## src/rtl/stream_mux_rr.sv

```systemverilog
// stream_mux_rr: N-channel, W-bit valid/ready stream multiplexer with one registered
// output stage. The granted channel is either a software-fixed index (mode=0) or chosen
// round-robin among the requesting channels (mode=1). The output word is held stable
// under backpressure.
//
// Ports:
//   clk        rising-edge clock
//   rst_n      asynchronous active-low reset
//   in_data    NUM_CH packed words, channel i at [i*WIDTH +: WIDTH]
//   in_valid   per-channel valid
//   in_ready   per-channel ready, combinational, at most one bit set
//   mode       0 = fixed select via sel, 1 = round-robin
//   sel        channel index used in fixed mode
//   out_data   registered output word
//   out_ch     channel id that out_data came from
//   out_valid  output word valid
//   out_ready  consumer ready
module stream_mux_rr #(
  parameter int unsigned WIDTH  = 4,
  parameter int unsigned NUM_CH = 4,
  parameter int unsigned SEL_W  = 2
) (
  input  logic                    clk,
  input  logic                    rst_n,
  input  logic [NUM_CH*WIDTH-1:0] in_data,
  input  logic [NUM_CH-1:0]       in_valid,
  output logic [NUM_CH-1:0]       in_ready,
  input  logic                    mode,
  input  logic [SEL_W-1:0]        sel,
  output logic [WIDTH-1:0]        out_data,
  output logic [SEL_W-1:0]        out_ch,
  output logic                    out_valid,
  input  logic                    out_ready
);

  logic [WIDTH-1:0] out_data_q, out_data_d;
  logic [SEL_W-1:0] out_ch_q, out_ch_d;
  logic             out_valid_q, out_valid_d;
  logic [SEL_W-1:0] rr_ptr_q, rr_ptr_d;

  logic             load_en;
  logic             grant_any;
  logic [SEL_W-1:0] grant_idx;
  logic [WIDTH-1:0] grant_word;
  logic             xfer;

  // Register is free when empty or being drained this cycle.
  assign load_en = !out_valid_q || out_ready;

  // Grant selection; depends only on mode/sel/in_valid/rr_ptr, never on in_ready.
  always_comb begin
    int idx;
    grant_any = 1'b0;
    grant_idx = '0;
    idx       = 0;
    if (!mode) begin
      if ((32'(sel) < NUM_CH) && in_valid[sel]) begin
        grant_any = 1'b1;
        grant_idx = sel;
      end
    end else begin
      // Search rr_ptr, rr_ptr+1, ... modulo NUM_CH; first requester wins.
      for (int k = 0; k < int'(NUM_CH); k++) begin
        idx = int'(rr_ptr_q) + k;
        if (idx >= int'(NUM_CH)) idx = idx - int'(NUM_CH);
        if (!grant_any && in_valid[idx]) begin
          grant_any = 1'b1;
          grant_idx = SEL_W'(idx);
        end
      end
    end
  end

  assign grant_word = in_data[32'(grant_idx) * WIDTH +: WIDTH];

  // rst_n gating keeps producers from seeing a handshake while reset is held.
  always_comb begin
    in_ready = '0;
    if (rst_n && load_en && grant_any) in_ready[grant_idx] = 1'b1;
  end

  assign xfer = load_en && grant_any;

  always_comb begin
    out_data_d  = out_data_q;
    out_ch_d    = out_ch_q;
    out_valid_d = out_valid_q;
    rr_ptr_d    = rr_ptr_q;
    if (load_en) begin
      out_valid_d = grant_any;
      if (grant_any) begin
        out_data_d = grant_word;
        out_ch_d   = grant_idx;
      end
    end
    if (xfer && mode) begin
      rr_ptr_d = (32'(grant_idx) == NUM_CH - 1) ? '0 : grant_idx + SEL_W'(1);
    end
  end

  always_ff @(posedge clk or negedge rst_n) begin
    if (!rst_n) begin
      out_data_q  <= '0;
      out_ch_q    <= '0;
      out_valid_q <= 1'b0;
      rr_ptr_q    <= '0;
    end else begin
      out_data_q  <= out_data_d;
      out_ch_q    <= out_ch_d;
      out_valid_q <= out_valid_d;
      rr_ptr_q    <= rr_ptr_d;
    end
  end

  assign out_data  = out_data_q;
  assign out_ch    = out_ch_q;
  assign out_valid = out_valid_q;

endmodule

```

## config.mk

```make
export PLATFORM = asap7
export DESIGN_NAME = stream_mux_rr
export DESIGN_NICKNAME = d
export VERILOG_FILES = /design/src/rtl/stream_mux_rr.sv
export SDC_FILE = /design/constraint.sdc
export NUM_CORES = 1
export LEC_CHECK = 0
export BUFFER_PORTS_ARGS = -buffer_cell BUFx2_ASAP7_75t_R
export CORE_MARGIN = 2
export CORE_UTILIZATION = 50
export CORNER = BC
export DETAILED_ROUTE_END_ITERATION = 7
export PLACE_DENSITY = 0.82
export SLEW_MARGIN = 15
export SYNTH_ARGS = -nofsm -noshare
export SYNTH_HDL_FRONTEND = slang
export SYNTH_SLANG_ARGS = --single-unit
```

## constraint.sdc

```tcl
# times in ps, capacitances in fF
create_clock -name clk -period 510 [get_ports clk]
set_input_delay 76.5 -clock clk [delete_from_list [all_inputs] [get_ports clk]]
set_output_delay 76.5 -clock clk [all_outputs]
set_load 1 [all_outputs]
```

## asap7_excerpts/config.mk

```make
# From asap7/config.mk (excerpt)
# A value set with ?= is a default, which the design's own settings replace.
export DONT_USE_CELLS          = *x1p*_ASAP7* *xp*_ASAP7*
export DONT_USE_CELLS          += SDF* ICG*
export IO_PLACER_H             ?= M4
export IO_PLACER_V             ?= M5
export MIN_ROUTING_LAYER       ?= M2
export MIN_CLK_ROUTING_LAYER   ?= M4
export MAX_ROUTING_LAYER       ?= M7
```

## asap7_excerpts/tech.lef

```lef
# From asap7/lef/asap7_tech_1x_201209.lef (excerpt)
LAYER M2
  TYPE ROUTING ;
  DIRECTION HORIZONTAL ;
  WIDTH 0.018 ;
  PITCH 0.045 0.036 ;
END M2
LAYER M3
  TYPE ROUTING ;
  DIRECTION VERTICAL ;
  PITCH 0.036 ;
  WIDTH 0.018 ;
END M3
LAYER M4
  TYPE ROUTING ;
  DIRECTION HORIZONTAL ;
  PITCH 0.048 ;
  WIDTH 0.024 ;
END M4
LAYER M5
  TYPE ROUTING ;
  DIRECTION VERTICAL ;
  PITCH 0.048 ;
  WIDTH 0.024 ;
END M5
LAYER M6
  TYPE ROUTING ;
  DIRECTION HORIZONTAL ;
  PITCH 0.064 ;
  WIDTH 0.032 ;
END M6
LAYER M7
  TYPE ROUTING ;
  DIRECTION VERTICAL ;
  PITCH 0.064 ;
  WIDTH 0.032 ;
  TYPE ROUTING ;
  DIRECTION VERTICAL ;
END M7
# From asap7/lef/asap7sc7p5t_28_R_1x_220121a.lef (excerpt)
SITE asap7sc7p5t
  CLASS CORE ;
  SIZE 0.054 BY 0.270 ;
END asap7sc7p5t
```

## asap7_excerpts/setRC.tcl

```tcl
# From asap7/setRC.tcl (excerpt)
# kohm/um and fF/um, for estimates until the routed wires are extracted.
set_layer_rc -layer M2 -resistance 4.62311E-02 -capacitance 1.84542E-01
set_layer_rc -layer M3 -resistance 3.63251E-02 -capacitance 1.53955E-01
set_layer_rc -layer M4 -resistance 2.03083E-02 -capacitance 1.89434E-01
set_layer_rc -layer M5 -resistance 1.93005E-02 -capacitance 1.71593E-01
set_layer_rc -layer M6 -resistance 1.18619E-02 -capacitance 1.76146E-01
set_layer_rc -layer M7 -resistance 1.25311E-02 -capacitance 1.47030E-01
set_wire_rc -signal -resistance 3.23151E-02 -capacitance 1.73323E-01
set_wire_rc -clock -resistance 5.13971E-02 -capacitance 1.44549E-01
```

## asap7_excerpts/cells.lib

```liberty
/* Parts of the Liberty data used for synthesis and timing (excerpt, values as in the source).
   Cells: for some kinds of gate, the type with the most total area after synthesis (run 1). Some
   cells of the worst setup path after layout (run 1) are included. Delay tables are given for some
   arcs of that path, cut to the rows and columns near its slews and loads. Where several tables fit
   an arc's edges, the slowest sets its delay; tables that set no delay on this path are left out.
   Units and nominal conditions, the same in each file, are given once. Everything else is left out.
   */
/* asap7/lib/NLDM/asap7sc7p5t_AO_RVT_FF_nldm_211120.lib.gz */
library (asap7sc7p5t_AO_RVT_FF_nldm_211120) {
  delay_model : table_lookup;
  capacitive_load_unit (1,ff);
  leakage_power_unit : "1pW";
  time_unit : "1ps";
  voltage_unit : "1V";
  input_threshold_pct_fall : 50;
  input_threshold_pct_rise : 50;
  nom_temperature : 0;
  nom_voltage : 0.77;
  output_threshold_pct_fall : 50;
  output_threshold_pct_rise : 50;
  slew_lower_threshold_pct_fall : 10;
  slew_lower_threshold_pct_rise : 10;
  slew_upper_threshold_pct_fall : 90;
  slew_upper_threshold_pct_rise : 90;
  operating_conditions (PVT_0P77V_0C) {
    process : 1;
    temperature : 0;
    voltage : 0.77;
  }
  lu_table_template (delay_template_7x7_x1) {
    variable_1 : input_net_transition;
    variable_2 : total_output_net_capacitance;
  }
  cell (AO21x1_ASAP7_75t_R) {
    area : 0.08748;
    leakage_power () {
      value : 82.0151;
    }
    pin (Y) {
      direction : output;
      function : "(A1 * A2) + (B)";
    }
    pin (A1) {
      direction : input;
      capacitance : 0.620008;
      rise_capacitance : 0.620008;
      fall_capacitance : 0.611597;
    }
    pin (A2) {
      direction : input;
      capacitance : 0.634173;
      rise_capacitance : 0.634173;
      fall_capacitance : 0.634001;
    }
    pin (B) {
      direction : input;
      capacitance : 0.634463;
      rise_capacitance : 0.626818;
      fall_capacitance : 0.634463;
    }
  }
  cell (AO32x1_ASAP7_75t_R) {
    area : 0.11664;
    pin (Y) {
      direction : output;
      function : "(A1 * A2 * A3) + (B1 * B2)";
      timing () {
        related_pin : "A3";
        timing_sense : positive_unate;
        timing_type : combinational;
        when : "(A1 * A2 * B1 * !B2)";
        cell_fall (delay_template_7x7_x1) {
          index_1 ("5, 10, 20");
          index_2 ("5.76, 11.52");
          values ( \
            "35.6179, 49.2174", \
            "36.8245, 50.4345", \
            "39.2396, 52.8307" \
          );
        }
      }
    }
    pin (A1) {
      direction : input;
      capacitance : 0.555933;
      rise_capacitance : 0.551033;
      fall_capacitance : 0.555933;
    }
    pin (A2) {
      direction : input;
      capacitance : 0.469737;
      rise_capacitance : 0.469737;
      fall_capacitance : 0.466388;
    }
    pin (A3) {
      direction : input;
      capacitance : 0.517448;
      rise_capacitance : 0.517448;
      fall_capacitance : 0.513832;
    }
    pin (B1) {
      direction : input;
      capacitance : 0.485909;
      rise_capacitance : 0.485159;
      fall_capacitance : 0.485909;
    }
    pin (B2) {
      direction : input;
      capacitance : 0.443089;
      rise_capacitance : 0.443089;
      fall_capacitance : 0.437955;
    }
  }
}
/* asap7/lib/NLDM/asap7sc7p5t_INVBUF_RVT_FF_nldm_220122.lib.gz */
library (asap7sc7p5t_INVBUF_RVT_FF_nldm_211120) {
  lu_table_template (delay_template_7x7_x1) {
    variable_1 : input_net_transition;
    variable_2 : total_output_net_capacitance;
  }
  cell (BUFx2_ASAP7_75t_R) {
    area : 0.0729;
    pin (Y) {
      direction : output;
      function : "A";
      timing () {
        related_pin : "A";
        timing_sense : positive_unate;
        timing_type : combinational;
        cell_rise (delay_template_7x7_x1) {
          index_1 ("5, 10, 20");
          index_2 ("1.44, 2.88, 5.76");
          values ( \
            "12.833, 15.1458, 19.2469", \
            "14.375, 16.6819, 20.7855", \
            "17.1077, 19.4002, 23.4934" \
          );
        }
      }
    }
    pin (A) {
      direction : input;
      capacitance : 0.577042;
      rise_capacitance : 0.577042;
      fall_capacitance : 0.576706;
    }
  }
  cell (INVx1_ASAP7_75t_R) {
    area : 0.04374;
    pin (Y) {
      direction : output;
      function : "!A";
      timing () {
        related_pin : "A";
        timing_sense : negative_unate;
        timing_type : combinational;
        cell_rise (delay_template_7x7_x1) {
          index_1 ("40, 80");
          index_2 ("0.72, 1.44");
          values ( \
            "11.5826, 15.3862", \
            "15.5679, 20.7902" \
          );
        }
        cell_fall (delay_template_7x7_x1) {
          index_1 ("5, 10, 20");
          index_2 ("0.72, 1.44, 2.88, 5.76");
          values ( \
            "4.69356, 6.37879, 9.72935, 16.3992", \
            "5.91043, 7.93671, 11.3697, 17.9746", \
            "7.4414, 10.1602, 14.3589, 21.2492" \
          );
        }
      }
    }
    pin (A) {
      direction : input;
      capacitance : 0.683716;
      rise_capacitance : 0.683678;
      fall_capacitance : 0.683716;
    }
  }
}
/* asap7/lib/NLDM/asap7sc7p5t_OA_RVT_FF_nldm_211120.lib.gz */
library (asap7sc7p5t_OA_RVT_FF_nldm_211120) {
  lu_table_template (delay_template_7x7_x1) {
    variable_1 : input_net_transition;
    variable_2 : total_output_net_capacitance;
  }
  cell (OA211x2_ASAP7_75t_R) {
    area : 0.11664;
    pin (Y) {
      direction : output;
      function : "(A1 * B * C) + (A2 * B * C)";
      timing () {
        related_pin : "C";
        timing_sense : positive_unate;
        timing_type : combinational;
        when : "(A1 * A2 * B)";
        cell_fall (delay_template_7x7_x1) {
          index_1 ("5, 10, 20");
          index_2 ("1.44, 2.88");
          values ( \
            "27.1437, 30.0481", \
            "28.6706, 31.5883", \
            "31.9513, 34.8739" \
          );
        }
      }
    }
    pin (A1) {
      direction : input;
      capacitance : 0.541166;
      rise_capacitance : 0.536639;
      fall_capacitance : 0.541166;
    }
    pin (A2) {
      direction : input;
      capacitance : 0.570419;
      rise_capacitance : 0.570067;
      fall_capacitance : 0.570419;
    }
    pin (B) {
      direction : input;
      capacitance : 0.437017;
      rise_capacitance : 0.437017;
      fall_capacitance : 0.430291;
    }
    pin (C) {
      direction : input;
      capacitance : 0.447261;
      rise_capacitance : 0.447261;
      fall_capacitance : 0.439142;
    }
  }
  cell (OA21x2_ASAP7_75t_R) {
    area : 0.10206;
    leakage_power () {
      value : 118.393;
    }
    pin (Y) {
      direction : output;
      function : "(A1 * B) + (A2 * B)";
    }
    pin (A1) {
      direction : input;
      capacitance : 0.618357;
      rise_capacitance : 0.61012;
      fall_capacitance : 0.618357;
    }
    pin (A2) {
      direction : input;
      capacitance : 0.64849;
      rise_capacitance : 0.64849;
      fall_capacitance : 0.648421;
    }
    pin (B) {
      direction : input;
      capacitance : 0.636321;
      rise_capacitance : 0.636321;
      fall_capacitance : 0.629252;
    }
  }
}
/* asap7/lib/NLDM/asap7sc7p5t_SIMPLE_RVT_FF_nldm_211120.lib.gz */
library (asap7sc7p5t_SIMPLE_RVT_FF_nldm_250407) {
  lu_table_template (delay_template_7x7) {
    variable_1 : input_net_transition;
    variable_2 : total_output_net_capacitance;
  }
  cell (AND4x1_ASAP7_75t_R) {
    area : 0.10206;
    pin (Y) {
      direction : output;
      function : "(A * B * C * D)";
      timing () {
        related_pin : "B";
        timing_sense : positive_unate;
        timing_type : combinational;
        cell_rise (delay_template_7x7) {
          index_1 ("10, 20");
          index_2 ("0.72, 1.44");
          values ( \
            "21.2481, 24.134", \
            "23.2168, 26.0965" \
          );
        }
      }
    }
    pin (A) {
      direction : input;
      capacitance : 0.65759;
      rise_capacitance : 0.656388;
      fall_capacitance : 0.65759;
    }
    pin (B) {
      direction : input;
      capacitance : 0.613859;
      rise_capacitance : 0.613859;
      fall_capacitance : 0.603316;
    }
    pin (C) {
      direction : input;
      capacitance : 0.612111;
      rise_capacitance : 0.612111;
      fall_capacitance : 0.600632;
    }
    pin (D) {
      direction : input;
      capacitance : 0.630056;
      rise_capacitance : 0.630056;
      fall_capacitance : 0.617848;
    }
  }
  cell (OR3x1_ASAP7_75t_R) {
    area : 0.08748;
    pin (Y) {
      direction : output;
      function : "(A) + (B) + (C)";
      timing () {
        related_pin : "B";
        timing_sense : positive_unate;
        timing_type : combinational;
        cell_fall (delay_template_7x7) {
          index_1 ("5, 10");
          index_2 ("0.72, 1.44, 2.88");
          values ( \
            "19.2169, 21.7814, 26.0397", \
            "20.2748, 22.8326, 27.0857" \
          );
        }
      }
    }
    pin (A) {
      direction : input;
      capacitance : 0.653695;
      rise_capacitance : 0.653695;
      fall_capacitance : 0.652467;
    }
    pin (B) {
      direction : input;
      capacitance : 0.613187;
      rise_capacitance : 0.60146;
      fall_capacitance : 0.613187;
    }
    pin (C) {
      direction : input;
      capacitance : 0.646268;
      rise_capacitance : 0.633163;
      fall_capacitance : 0.646268;
    }
  }
}
/* asap7/lib/NLDM/asap7sc7p5t_SEQ_RVT_FF_nldm_220123.lib */
library (asap7sc7p5t_SEQ_RVT_FF_nldm_220123) {
  cell (DFFASRHQNx1_ASAP7_75t_R) {
    area : 0.37908;
    leakage_power () {
      value : 190.671;
    }
    pin (QN) {
      direction : output;
      function : "IQN";
    }
    pin (CLK) {
      direction : input;
      capacitance : 0.503152;
      rise_capacitance : 0.503152;
      fall_capacitance : 0.502958;
    }
    pin (D) {
      direction : input;
      capacitance : 0.623429;
      rise_capacitance : 0.623429;
      fall_capacitance : 0.620511;
    }
    pin (RESETN) {
      direction : input;
      capacitance : 0.802909;
      rise_capacitance : 0.802909;
      fall_capacitance : 0.800303;
    }
    pin (SETN) {
      direction : input;
      capacitance : 1.16446;
      rise_capacitance : 1.16211;
      fall_capacitance : 1.16446;
    }
    ff (IQN,IQNN) {
      clear : "!SETN";
      clocked_on : "CLK";
      next_state : "!D";
      preset : "!RESETN";
    }
  }
}
```

Word-level counts from Yosys, hierarchy flattened
Index checks and enable logic that the tools add are counted.

Add/sub/neg operators: 8. Magnitude comparators: 11. Equality and inequality tests: 1. Shift operators: 1. Muxes and demuxes: 41. Reduce and logical (&&, ||, !) cells: 14.

Operators with widths (count): 32-bit two-way mux (8); 32-bit by 4-bit less-than comparator with 1-bit output, second input constant (4); 1-bit two-way mux (19); 16-bit by 5-bit variable part select with 4-bit output (1); 2-bit two-way mux (7); 3-bit by 3-bit subtractor with 4-bit output, second input constant (3); 1-bit binary-select mux with 2-bit select (5); 3-bit greater-or-equal comparator, second input constant (3); 1-bit logical AND (8); 2-bit by 2-bit adder with 3-bit output, second input constant (2); 2-bit by 3-bit less-than comparator with 1-bit output, second input constant (2); 1-bit zero test (4); 4-bit two-way mux (1); 2-bit by 3-bit subtractor with 4-bit output, second input constant (1); 2-bit by 1-bit adder with 3-bit output, second input constant (1); 2-bit by 3-bit greater-or-equal comparator with 1-bit output, second input constant (1); 2-bit by 1-bit adder with 2-bit output, second input constant (1); 1-bit demux with 2-bit select (1); 2-bit == test, second input constant (1); 2-bit by 1-bit greater-or-equal comparator with 1-bit output, second input constant (1); 2-bit AND reduction (1); 1-bit logical OR (1).

Flip-flop bits (word level): 9. Bits of input ports: 26. Output and inout bits: 11. Word-level logic and storage cells: 80.

Logic depth before layout (Yosys ltp)
Gate-level depths: netlist (run 1).

Depth in word-level cells: 25. Gate-level depth with buffers: 8. Mapped depth without buffers: 6.

Worst setup path after synthesis (run 1)
Ideal clock, no wire load.

Path type: input port to output port. Start: input mode. End: output in_ready[2]. Arrival time: 203.4 ps. Data required time: 433.5 ps. Slack: 230.1 ps. Stages: 8. Path buffers: 2. Cells stage by stage: BUFx3 > INVx1 > AND2x2 > AND2x2 > NOR2x2 > BUFx6f > INVx1 > AND4x1.

Word-level cells in the longest chain between the ends: 6. Elaborated cells between the ends (all ways): 9. Those cells by class: order compare (2); mux (5); reduce/logical (2).

RTL lines: from (decl) (RTL line 28) `input logic mode,`; 2-bit two-way mux (RTL line 56) `if (!mode) begin`; 2-bit by 3-bit less-than comparator with 1-bit output (implied by the code) or 2-bit by 1-bit greater-or-equal comparator with 1-bit output (tied branches) (RTL line 79) `if (rst_n && load_en && grant_any) in_ready[grant_idx] = 1'b1;`; 1-bit logical AND (implied by the code) (RTL line 79); 1-bit two-way mux (implied by the code) (RTL line 79); 1-bit demux with 2-bit select (RTL line 79); 4-bit two-way mux * (RTL line 79); to (decl) (RTL line 27) `output logic [NUM_CH-1:0] in_ready,`.

Mark *: on every way between the ends. The rest lies on a longest branch, timed or not.

Worst setup path in the final report (run 1)
Start: input in_valid[2]. End: output in_ready[0].

Word-level cells in the longest chain between the ends: 22. Elaborated cells between the ends (all ways): 42. Those cells by class: order compare (2); mux (32); reduce/logical (8).

RTL lines: from (decl) (RTL line 26) `input logic [NUM_CH-1:0] in_valid,`; 1-bit binary-select mux with 2-bit select (RTL line 66) `if (!grant_any && in_valid[idx]) begin`; 1-bit two-way mux (implied by the code) (2 in series) (RTL line 66); 1-bit two-way mux (RTL line 66); 1-bit two-way mux (RTL line 56); 1-bit zero test (RTL line 66); 1-bit logical AND (RTL line 66); 1-bit two-way mux (RTL line 66); 1-bit two-way mux (RTL line 56); [... 5 more ...]; 1-bit logical AND (RTL line 66); 2-bit two-way mux (RTL line 66); 2-bit two-way mux (RTL line 56); 2-bit by 3-bit less-than comparator with 1-bit output (implied by the code) or 2-bit by 1-bit greater-or-equal comparator with 1-bit output (tied branches) (RTL line 79); 1-bit logical AND (implied by the code) (RTL line 79); 1-bit two-way mux (implied by the code) (RTL line 79); 1-bit demux with 2-bit select (RTL line 79); 4-bit two-way mux * (RTL line 79).

Mark *: on every way between the ends. The rest lies on a longest branch, timed or not. The select of a mux whose other input is x is not followed.

Use of the excerpt's cells after synthesis (run 1)
Instances and area: DFFASRHQNx1 (count 9, total area 3.412 µm²); OA21x2 (count 12, total area 1.225 µm²); AO21x1 (count 12, total area 1.050 µm²); INVx1 (count 16, total area 0.700 µm²); OA211x2 (count 4, total area 0.467 µm²); AND4x1 (count 4, total area 0.408 µm²); OR3x1 (count 2, total area 0.175 µm²); AO32x1 (count 1, total area 0.117 µm²); other types (19) (count 38, total area 4.257 µm²); all cells (count 98, total area 11.810 µm²).

Cell delays on the worst setup path of the routed design (run 1)
Loads are pin plus wire capacitance. Wire resistance can move a delay away from a plain table lookup.

Path type: input port to output port. Input arrival: 76.5 ps.

Arcs: BUFx2 (pins A to Y, edge in and out rise to rise, input wire delay 0.1 ps, slew at the input 0.2 ps, fanout 5, load 3.54 fF, cell delay 14.5 ps); INVx1 (pins A to Y, edge in and out rise to fall, input wire delay 0.3 ps, slew at the input 13.8 ps, fanout 3, load 1.88 fF, cell delay 9.9 ps); OA211x2 (pins C to Y, edge in and out fall to fall, input wire delay 0.1 ps, slew at the input 12.9 ps, fanout 1, load 0.65 fF, cell delay 28.0 ps); OR3x1 (pins B to Y, edge in and out fall to fall, input wire delay 0.0 ps, slew at the input 9.1 ps, fanout 1, load 0.60 fF, cell delay 19.7 ps); AO32x1 (pins A3 to Y, edge in and out fall to fall, input wire delay 0.0 ps, slew at the input 7.8 ps, fanout 7, load 8.11 fF, cell delay 40.9 ps); INVx1 (pins A to Y, edge in and out fall to rise, input wire delay 1.9 ps, slew at the input 47.0 ps, fanout 2, load 1.34 fF, cell delay 15.7 ps); AND4x1 (pins B to Y, edge in and out rise to rise, input wire delay 0.1 ps, slew at the input 19.0 ps, fanout 1, load 0.68 fF, cell delay 22.8 ps); BUFx2 (pins A to Y, edge in and out rise to rise, input wire delay 0.1 ps, slew at the input 10.4 ps, fanout 1, load 1.25 fF, cell delay 14.1 ps).

Arrival time: 244.9 ps. Data required time: 433.5 ps. Slack: 188.6 ps.

==> impl_metrics.tcl, run 1 <==
set metrics [dict create \
    crit_path_max_fanout 7 \
    synth.distinct_cells 27 \
    clock_sink_count 9 \
    grt.overflow.total 0 \
    detailedPlacementHpwl_um 245.6 \
    postSynthRegisterBits 9 \
    finalSetupViolCount 0 \
    power.internal_w 0.00007810 \
    num_antenna_cells 0 \
    initial_core_util_pct 53.54 \
    grt_pass1_wl_um 449 \
    final_hold_violations 0 \
    postSynthCellCount 98 \
    core_area_um2 22.06 \
    start_point_of_the_worst_hold_path "out_ch[0]$_DFFE_PN0P_" \
    power_frac_comb_pct 50.0 \
    boundaryPins 37 \
    floorplan.die.height_um 8.860 \
    seq_power_share_pct 34.0 \
    syn_to_final_growth_pct 31.11 \
    cts-htree-levels 1 \
    vias 1074 \
    hold_buffers 0 \
    run_status "finished, final reports clean" \
    cts_made_buffers 3 \
    placementRows 17 \
    worst_r2r_startpoint "rr_ptr_q[1]$_DFFE_PN0P_" \
    post-synth-top-area-fraction_pct 28.89 \
    synth_top_cells_by_count "INVx1_ASAP7_75t_R, AO21x1_ASAP7_75t_R, OA21x2_ASAP7_75t_R" \
    synth.most_common_cell "INVx1_ASAP7_75t_R" \
    cts_tree "done" \
    die_w_um 8.860 \
    cp.arrival_ps 245 \
    cts.path.max_buffers 2 \
    grt_pass1_vias 965 \
    synth_sequential_area_ratio_pct 28.89 \
    route.detailed.drc 0 \
    clk_root_buffer_cell "BUFx2_ASAP7_75t_R" \
    synthFlopType "DFFASRHQNx1_ASAP7_75t_R" \
    yosys_top_cell_by_area "DFFASRHQNx1_ASAP7_75t_R" \
    io_buffer_count 36 \
    p_leak_nw 7.947 \
    synth.cell_area_um2 11.81 \
    avgRoutedWirePerCell_um 1.617 \
    rr_worst_depth 6 \
    maxSlewViolCount 0 \
    m3RoutedLength_um 123 \
    dieArea_um2 78.50 \
    m4RoutedLength_um 37 \
    finalWeightedCongestion 0.4874 \
    ir_drop_mv 3.153 \
    fin_crit_sh_pct 63.02 \
    relSlewSlack_pct 82.95 \
    synth.area.top_cells "DFFASRHQNx1_ASAP7_75t_R, OA21x2_ASAP7_75t_R, AO21x1_ASAP7_75t_R, AND2x2_ASAP7_75t_R, INVx1_ASAP7_75t_R" \
    synthesis.area_per_instance_um2 0.1205 \
    maxClockFrequency_mhz 3111 \
    path_clk_slew_ps 13 \
    postRouteAntennaNets 0 \
    async_flop_share_pct 100.0 \
    min_delay_path_depth 1 \
    timing.critical_path.to_type "primary output" \
    clk-insertion-delay-late_ps 29 \
    hold_wc_path_type "register to register" \
    global_route.usage.total_pct 4.359 \
    unrepaired_setup_endpoints_after_global_routing "no" \
    clock_skew_ps 1.604 \
    route.final.wire_length_um 283 \
    post-cts-setup-buffer-count 0 \
    ys.warnings.count 1 \
    grt_max_degree 14 \
    max-cap-violations 0 \
    finish.net_count 168 \
    post-route-cell-area_um2 15.48 \
    routedLengthm2_um 93 \
    period_needed_ps 321.4 \
    timing.critical_path.from_type "input port" \
    setup.worst_path.start "in_valid[2]" \
    first_pass_iters 3 \
    netSwitchingPower_w 0.00004448 \
    timing.setup.critical_path_class "input port to primary output" \
    placed_cell_area_um2 15.19 \
    drt_initial_violations 37 \
    tightest_slew_ps 54.55 \
    p_sw_share_pct 36.29 \
    via_density_per_instance 6.137 \
    power-per-cell-area_nw_per_um2 7917 \
    layout.filler_cells 138 \
    finalSetupTns_ps 0 \
    share_of_power_burned_in_the_clock_network_pct 16.0 \
    layout_cell_share_with_drive_strength_beyond_1_pct 49.65 \
    post_cts_resize_count 0 \
    crit_required_ps 434 \
]
-- path summary, 6_finish.rpt --
kind / endpoint / slack [ps]
max in group asynchronous: out_data[0]$_DFFE_PN0P_ / 451
worst min-delay path: out_ch[0]$_DFFE_PN0P_ / 41
worst min register to register: out_ch[0]$_DFFE_PN0P_ / 41
min in group asynchronous: out_valid$_DFFE_PN0P_ / 48
worst max register to register: out_data[1]$_DFFE_PN0P_ / 299
worst max-delay path: in_ready[0] / 189
-- stage by stage --
| step | std cells | setup WS, ps | utilization, % | hold slack [ps] | power, W |
|---|---|---|---|---|---|
| floorplan | 106 | 230.1 | - | 38.16 | 0.00009027 |
| global placement | 171 | 193.1 | 68.87 | 39.41 | 0.0001026 |
| detailed placement | 171 | 189.7 | 68.87 | 40.76 | 0.0001039 |
| CTS | 175 | 189.5 | 70.19 | 40.91 | 0.0001236 |
| global route | 175 | 182.6 | 70.19 | 42.07 | 0.0001273 |
| finish | 175 | 188.6 | 70.19 | 40.56 | 0.0001226 |
-- final cells by class --
| cell class | count | area (µm²) | share of cell area (%) |
|---|---|---|---|
| repair buffers | 36 | 2.624 | 16.95 |
| tie cells | 9 | 0.3937 | 2.542 |
| inverters | 17 | 0.7582 | 4.896 |
| multi-input cells | 66 | 7.013 | 45.29 |
| flip-flops and latches | 9 | 3.412 | 22.03 |
| clock buffers | 4 | 0.2916 | 1.883 |
| well taps | 34 | 0.9914 | 6.403 |
-- layout by cell type, fill, tap and decap left out, drive strengths merged, types with 4 or more instances in the layout --
master and count:
OA211 4, AOI21 4, TIEHI 9, BUF 40, OA21 12, AND2 10, AO21 12, DFFASRHQN 9
INV 17, AND4 4
-- registers in the layout, indices dropped and copies added, names as in the netlist --
name and cells:
out_data 4, rr_ptr_q 2, out_ch 2, out_valid 1
-- routing by layer --
| layer | global-route usage (%) | vias to the layer above | share of wire (%) |
|---|---|---|---|
| M1 | - | 419 | - |
| M6 | 0 | 0 | 0 |
| M5 | 2.794 | 0 | 9.9 |
| M7 | 0 | - | 0 |
| M2 | 8.933 | 553 | 33 |
| M3 | 7.632 | 78 | 43 |
| M4 | 2.134 | 24 | 13 |
-- logic make-up (layout without fill, tap and decap cells) --
logic type	after synthesis	after routing	synth area share (%)
AOI/OAI and AO/OA	40	40	37.16
buffers and inverters	22	57	11.36
other	1	9	0.3704
xor gates and xnor gates	1	1	1.481
and+or+nand+nor	25	25	20.74
DFF	9	9	28.89
-- worst max-delay path: stages --
cell and delay, ps:
BUFx2_ASAP7_75t_R 15, INVx1_ASAP7_75t_R 10, OA211x2_ASAP7_75t_R 28, OR3x1_ASAP7_75t_R 20, AO32x1_ASAP7_75t_R 41, INVx1_ASAP7_75t_R 16
AND4x1_ASAP7_75t_R 23, BUFx2_ASAP7_75t_R 14
-- power by group through the flow --
stage	clock (W)	sequential (W)	combinational, W
CTS	0.0000201	0.0000416	0.0000619
global placement	0	0.0000418	0.0000608
finish	0.0000197	0.0000416	0.0000613
global route	0.0000207	0.0000419	0.0000647
detailed placement	0	0.0000422	0.0000617
floorplan	0	0.0000412	0.0000491
Note: power is estimated with default switching activity, not from simulation.
==> run 2, diff against run 1 <==
Settings changed: CORE_UTILIZATION 50 to 44, PLACE_DENSITY 0.82 to 0.76.
Clock period 510 ps to 280 ps, I/O delays scaled along.
==> impl_metrics.tcl, run 2 (synthesized netlist as in run 1, its figures left out) <==
set metrics [dict create \
    maxClockFrequency_mhz 3700 \
    path_clk_slew_ps 13 \
    avgRoutedWirePerCell_um 1.562 \
    timing.critical_path.to_type "primary output" \
    grt_pass1_wl_um 456 \
    final_common_cell "BUFx2_ASAP7_75t_R" \
    placed_cells_incl_taps 174 \
    clk-insertion-delay-late_ps 28 \
    initial_core_util_pct 47.87 \
    hold_buffers 0 \
    finalSetupTns_ps 0 \
    cts_tree "done" \
    postRouteAntennaNets 0 \
    hold_wc_path_type "input port to async pin" \
    finalWeightedCongestion 0.5058 \
    syn_to_final_growth_pct 32.34 \
    post-cts-setup-buffer-count 0 \
    clk_root_buffer_cell "BUFx2_ASAP7_75t_R" \
    crit_path_max_fanout 13 \
    first_pass_iters 3 \
    period_needed_ps 270.3 \
    unrepaired_setup_endpoints_after_global_routing "no" \
    post-route-cell-area_um2 15.63 \
    largest_reg_flops 4 \
    post_cts_resize_count 0 \
    ir_drop_mv 5.946 \
    timing.critical_path.from_type "register" \
    global_route.usage.total_pct 4.037 \
    io_buffer_count 36 \
    cp.arrival_ps 228 \
    post_layout_nonfiller_instances 178 \
    run_status "finished, final reports clean" \
    p_leak_nw 8.010 \
    fin_crit_sh_pct 96.53 \
    placed_cell_area_um2 15.34 \
    route.detailed.drc 0 \
    cts-htree-levels 1 \
    layout_cell_share_with_drive_strength_beyond_1_pct 50.00 \
    grt_pass1_vias 1025 \
    detailedPlace.worstSlack_ps 42.24 \
    final_hold_violations 0 \
    cts.path.max_buffers 2 \
    drt_initial_violations 11 \
    num_antenna_cells 0 \
    finish.net_count 169 \
    power-per-cell-area_nw_per_um2 14270 \
    die_w_um 9.180 \
    crit_required_ps 238 \
    cts_made_buffers 3 \
    worst_r2r_startpoint "rr_ptr_q[1]$_DFFE_PN0P_" \
    dieArea_um2 84.27 \
    finalSetupViolCount 0 \
    grt.overflow.total 0 \
    clock_skew_ps 1.883 \
    boundaryPins 37 \
    layout_common_cells "BUFx2_ASAP7_75t_R, INVx1_ASAP7_75t_R, OA21x2_ASAP7_75t_R, AO21x1_ASAP7_75t_R" \
    detailedPlacementHpwl_um 249.3 \
    via_density_per_instance 5.753 \
    setup.worst_path.start "rr_ptr_q[0]$_DFFE_PN0P_" \
    finalWorstSetupSlack_ps 9.728 \
    grt_max_degree 14 \
    max-cap-violations 0 \
    timing.setup.critical_path_class "register to primary output" \
    route.final.wire_length_um 278 \
    maxSlewViolCount 0 \
    clock_sink_count 9 \
    placementRows 18 \
    relSlewSlack_pct 86.25 \
    vias 1024 \
    tightest_slew_ps 43.99 \
    core_area_um2 24.67 \
    floorplan.die.height_um 9.180 \
]
-- run 2: path summary, 6_finish.rpt --
kind	end	slack [ps]	cells after the start
setup / recovery	in_ready[2]	10	7
hold / removal	out_data[2]$_DFFE_PN0P_	13	1
setup reg to reg	out_data[3]$_DFFE_PN0P_	75	7
hold reg to reg	out_ch[0]$_DFFE_PN0P_	40	1
max in group asynchronous	out_ch[0]$_DFFE_PN0P_	255	1
min in group clk	out_data[2]$_DFFE_PN0P_	31	3
-- run 2: layout make-up --
| type | instances | area (µm²) |
|---|---|---|
| Timing Repair Buffer | 37 | 2.712 |
| Multi-Input combinational cell | 66 | 7.013 |
| Tap cell | 36 | 1.050 |
| Sequential cell | 9 | 3.412 |
| Tie cell | 9 | 0.3937 |
| Clock buffer | 4 | 0.2916 |
| Fill cell | 161 | 9.040 |
| Inverter | 17 | 0.7582 |
-- run 2: power breakdown --
group	switching (W)	total [W]	internal [W]
registers	0.0000106	0.0000752	0.0000646
clock network	0.0000163	0.0000352	0.0000189
logic	0.0000526	0.000113	0.0000601
total	0.0000795	0.000223	0.000144
-- run 2: through the flow --
step / hold slack [ps] / util (%) / total power [W]
finish: 13.38 / 63.36 / 0.0002231
global route: 13.64 / 63.36 / 0.0002329
CTS: 13.75 / 63.36 / 0.0002250
detailed placement: 40.35 / 62.17 / 0.0001899
global placement: 39.56 / 62.17 / 0.0001890
floorplan: 25.10 / - / 0.0001644
-- run 2: worst max-delay path, stage by stage, from the launching register on --
cell and delay, ps:
DFFASRHQNx1_ASAP7_75t_R 57, AO21x1_ASAP7_75t_R 24, NAND2x1_ASAP7_75t_R 7, OA211x2_ASAP7_75t_R 32, NOR2x2_ASAP7_75t_R 26, INVx1_ASAP7_75t_R 15
AND4x1_ASAP7_75t_R 23, BUFx2_ASAP7_75t_R 14
-- run 2: metal layers --
metal / vias to the layer above / wire (µm) / track usage, %
M1: 420 / - / -
M2: 515 / 87 / 7.017
M3: 59 / 146 / 8.813
M4: 30 / 18 / 1.369
M5: 0 / 26 / 2.294
M6: 0 / 0 / 0
M7: - / 0 / 0
==> run 3, diff against run 2 <==
Settings changed: ABC_AREA from default to 1, CORE_UTILIZATION 44 to 49, PLACE_DENSITY 0.76 to 0.78.
==> impl_metrics.tcl, run 3 <==
set metrics [dict create \
    maxClockFrequency_mhz 3424 \
    layout.filler_cells 207 \
    finalWorstSetupSlack_ps -12.04 \
    clk-insertion-delay-late_ps 28 \
    global_route.usage.total_pct 5.298 \
    cts-htree-levels 1 \
    postSynthRegisterBits 9 \
    tightest_slew_ps 41.85 \
    postRouteAntennaNets 0 \
    largest_reg_flops 4 \
    finalSetupViolCount 4 \
    via_density_per_instance 5.565 \
    route.final.wire_length_um 434 \
    seqCellArea_um2 3.412 \
    grt.overflow.total 0 \
    run_status "finished with violations" \
    synth.cell_area_um2 18.97 \
    p_leak_nw 15.24 \
    avgRoutedWirePerCell_um 1.572 \
    routedLengthm2_um 155 \
    design_power_total_w 0.0008121 \
    yosys_top_cell_by_area "DFFASRHQNx1_ASAP7_75t_R" \
    async_flop_share_pct 100.0 \
    power-per-cell-area_nw_per_um2 31920 \
    worst_hold_slack_ps 14.27 \
    synthFlopType "DFFASRHQNx1_ASAP7_75t_R" \
    grt_pass1_wl_um 717 \
    placed_cells_incl_taps 255 \
    synth.area.top_cells "DFFASRHQNx1_ASAP7_75t_R, NAND2x1_ASAP7_75t_R, NAND2x2_ASAP7_75t_R, AOI21x1_ASAP7_75t_R, OAI21x1_ASAP7_75t_R" \
    io_buffer_count 36 \
    cts.path.max_buffers 2 \
    path_cells "BUFx10, BUFx6f, OAI21x1, NOR2x1, AO21x1, AO21x1, INVx2, AND4x2, BUFx3" \
    layout_common_cells "NAND2x1_ASAP7_75t_R, BUFx2_ASAP7_75t_R, BUFx3_ASAP7_75t_R" \
    boundaryPins 37 \
    final_hold_violations 0 \
    core_area_um2 36.57 \
    maxSlewViolCount 0 \
    route.detailed.drc 0 \
    post_layout_nonfiller_instances 276 \
    multi_input_comb_area_um2 13.44 \
    initial_core_util_pct 51.87 \
    relSlewSlack_pct 86.92 \
    crit_path_frequent_cell "AO21x1_ASAP7_75t_R" \
    worst_r2r_startpoint "rr_ptr_q[0]$_DFFE_PN0P_" \
    cts_tree "done" \
    finalWeightedCongestion 0.5173 \
    timing.critical_path.from_type "register" \
    crit_required_ps 238 \
    timing.critical_path.to_type "primary output" \
    timing.setup.critical_path_class "register to primary output" \
    dieArea_um2 104.5 \
    max-cap-violations 0 \
    drt_initial_violations 9 \
    period_needed_ps 292.0 \
    floorplan.die.height_um 10.22 \
    postSynthCellCount 164 \
    setup.worst_path.start "rr_ptr_q[0]$_DFFE_PN0P_" \
    clock_sink_count 9 \
    die_w_um 10.22 \
    synth.most_common_cell "NAND2x1_ASAP7_75t_R" \
    layout_cell_share_with_drive_strength_beyond_1_pct 43.53 \
    placementRows 22 \
    hold_wc_path_type "input port to async pin" \
    clk_root_buffer_cell "BUFx2_ASAP7_75t_R" \
    grt_max_degree 14 \
    detailedPlace.worstSlack_ps 15.02 \
    m3RoutedLength_um 204 \
    m4RoutedLength_um 56 \
    synth.distinct_cells 26 \
    violations_in_the_final_reports "negative setup slack" \
    syn_to_final_growth_pct 34.12 \
    unrepaired_setup_endpoints_after_global_routing "yes" \
    synth_top_cells_by_count "NAND2x1_ASAP7_75t_R, INVx1_ASAP7_75t_R, NOR2x1_ASAP7_75t_R" \
    cts_made_buffers 3 \
    cp.arrival_ps 250 \
    clock_skew_ps 1.266 \
    detailedPlacementHpwl_um 344 \
    path_clk_slew_ps 13 \
    worst_path_max_delay_cell "DFFASRHQNx1_ASAP7_75t_R" \
    vias 1536 \
    ys.warnings.count 1 \
    grt_pass1_vias 1497 \
    ir_drop_mv 7.818 \
    finish.net_count 259 \
    hold_buffers 0 \
    crit_path_max_fanout 9 \
    fin_crit_sh_pct 104.3 \
    num_antenna_cells 0 \
    first_pass_iters 3 \
    synthesis.area_per_instance_um2 0.1157 \
    critical-path-max-stage-delay_ps 47 \
    post-synth-top-area-fraction_pct 17.99 \
    synth_sequential_area_ratio_pct 17.99 \
]
==> run 3: metrics by stage <==
stage / cell area [µm²] / utilization [%] / TNS, ps
2_1_floorplan: 19.32 / - / 0
3_3_place_gp: 22.99 / 62.88 / 0
3_5_place_dp: 22.99 / 62.88 / 0
4_1_cts: 24.70 / 67.54 / -33.44
5_1_grt: 25.44 / 69.58 / -70.58
6_report: 25.44 / 69.58 / -42.17
==> run 3: cell families (layout without fill, tap and decap cells) <==
logic type | count (synthesis) | after routing | share of synthesized area [%]
xor gates and xnor gates | 3 | 3 | 2.613
and+or+nand+nor | 84 | 84 | 45.27
DFF | 9 | 9 | 17.99
other | 1 | 9 | 0.2306
buffers and inverters | 31 | 91 | 12.14
AOI/OAI and AO/OA | 36 | 36 | 21.75
==> run 3: what timing repair did <==
action,in CTS,in global routing
endpoints found under the hold margin,0,0
gates resized for setup,12,5
setup buffers,11,5
endpoints found under the setup margin,4,4
cloned,1,0
pin swaps,11,17
==> run 3: worst paths after layout <==
kind | end | slack [ps] | depth (start not counted)
worst max-delay path | in_ready[2] | -12 | 9
worst min-delay path | out_ch[0]$_DFFE_PN0P_ | 14 | 1
worst max register to register | out_data[2]$_DFFE_PN0P_ | 14 | 16
worst min register to register | out_valid$_DFFE_PN0P_ | 42 | 1
max in group asynchronous | out_data[0]$_DFFE_PN0P_ | 256 | 1
min in group clk | out_valid$_DFFE_PN0P_ | 20 | 2
==> run 3: final cells by class <==
type,instances,area share [%]
multi-input cells,123,52.84
clock buffers,4,1.146
inverters,25,4.871
tie cells,9,1.547
well taps,44,5.043
flip-flops and latches,9,13.41
repair buffers,62,21.15
==> run 3: layer usage <==
| metal | GRT usage [%] | share of wire (%) | vias to the layer above |
|---|---|---|---|
| M7 | 0 | 0 | - |
| M6 | 0 | 0 | 0 |
| M5 | 1.473 | 4.1 | 0 |
| M4 | 2.862 | 13 | 16 |
| M3 | 10.78 | 47 | 89 |
| M2 | 10.60 | 36 | 797 |
| M1 | - | - | 634 |
==> run 3: critical path, delay by kind of cell, from the launching register on <==
family | cells | cell delay [ps]
AOI/OAI and AO/OA | 3 | 53
and+or+nand+nor | 2 | 44
DFF | 1 | 47
buffers and inverters | 4 | 71
==> run 3: power breakdown <==
part / total (W) / switching, W / leakage [nW] / internal [W]
Clock: 0.0000361 / 0.0000172 / 0.174 / 0.0000189
Sequential: 0.0000911 / 0.0000125 / 1.03 / 0.0000786
Combinational: 0.000685 / 0.000379 / 14.0 / 0.000306
Total: 0.000812 / 0.000409 / 15.2 / 0.000403
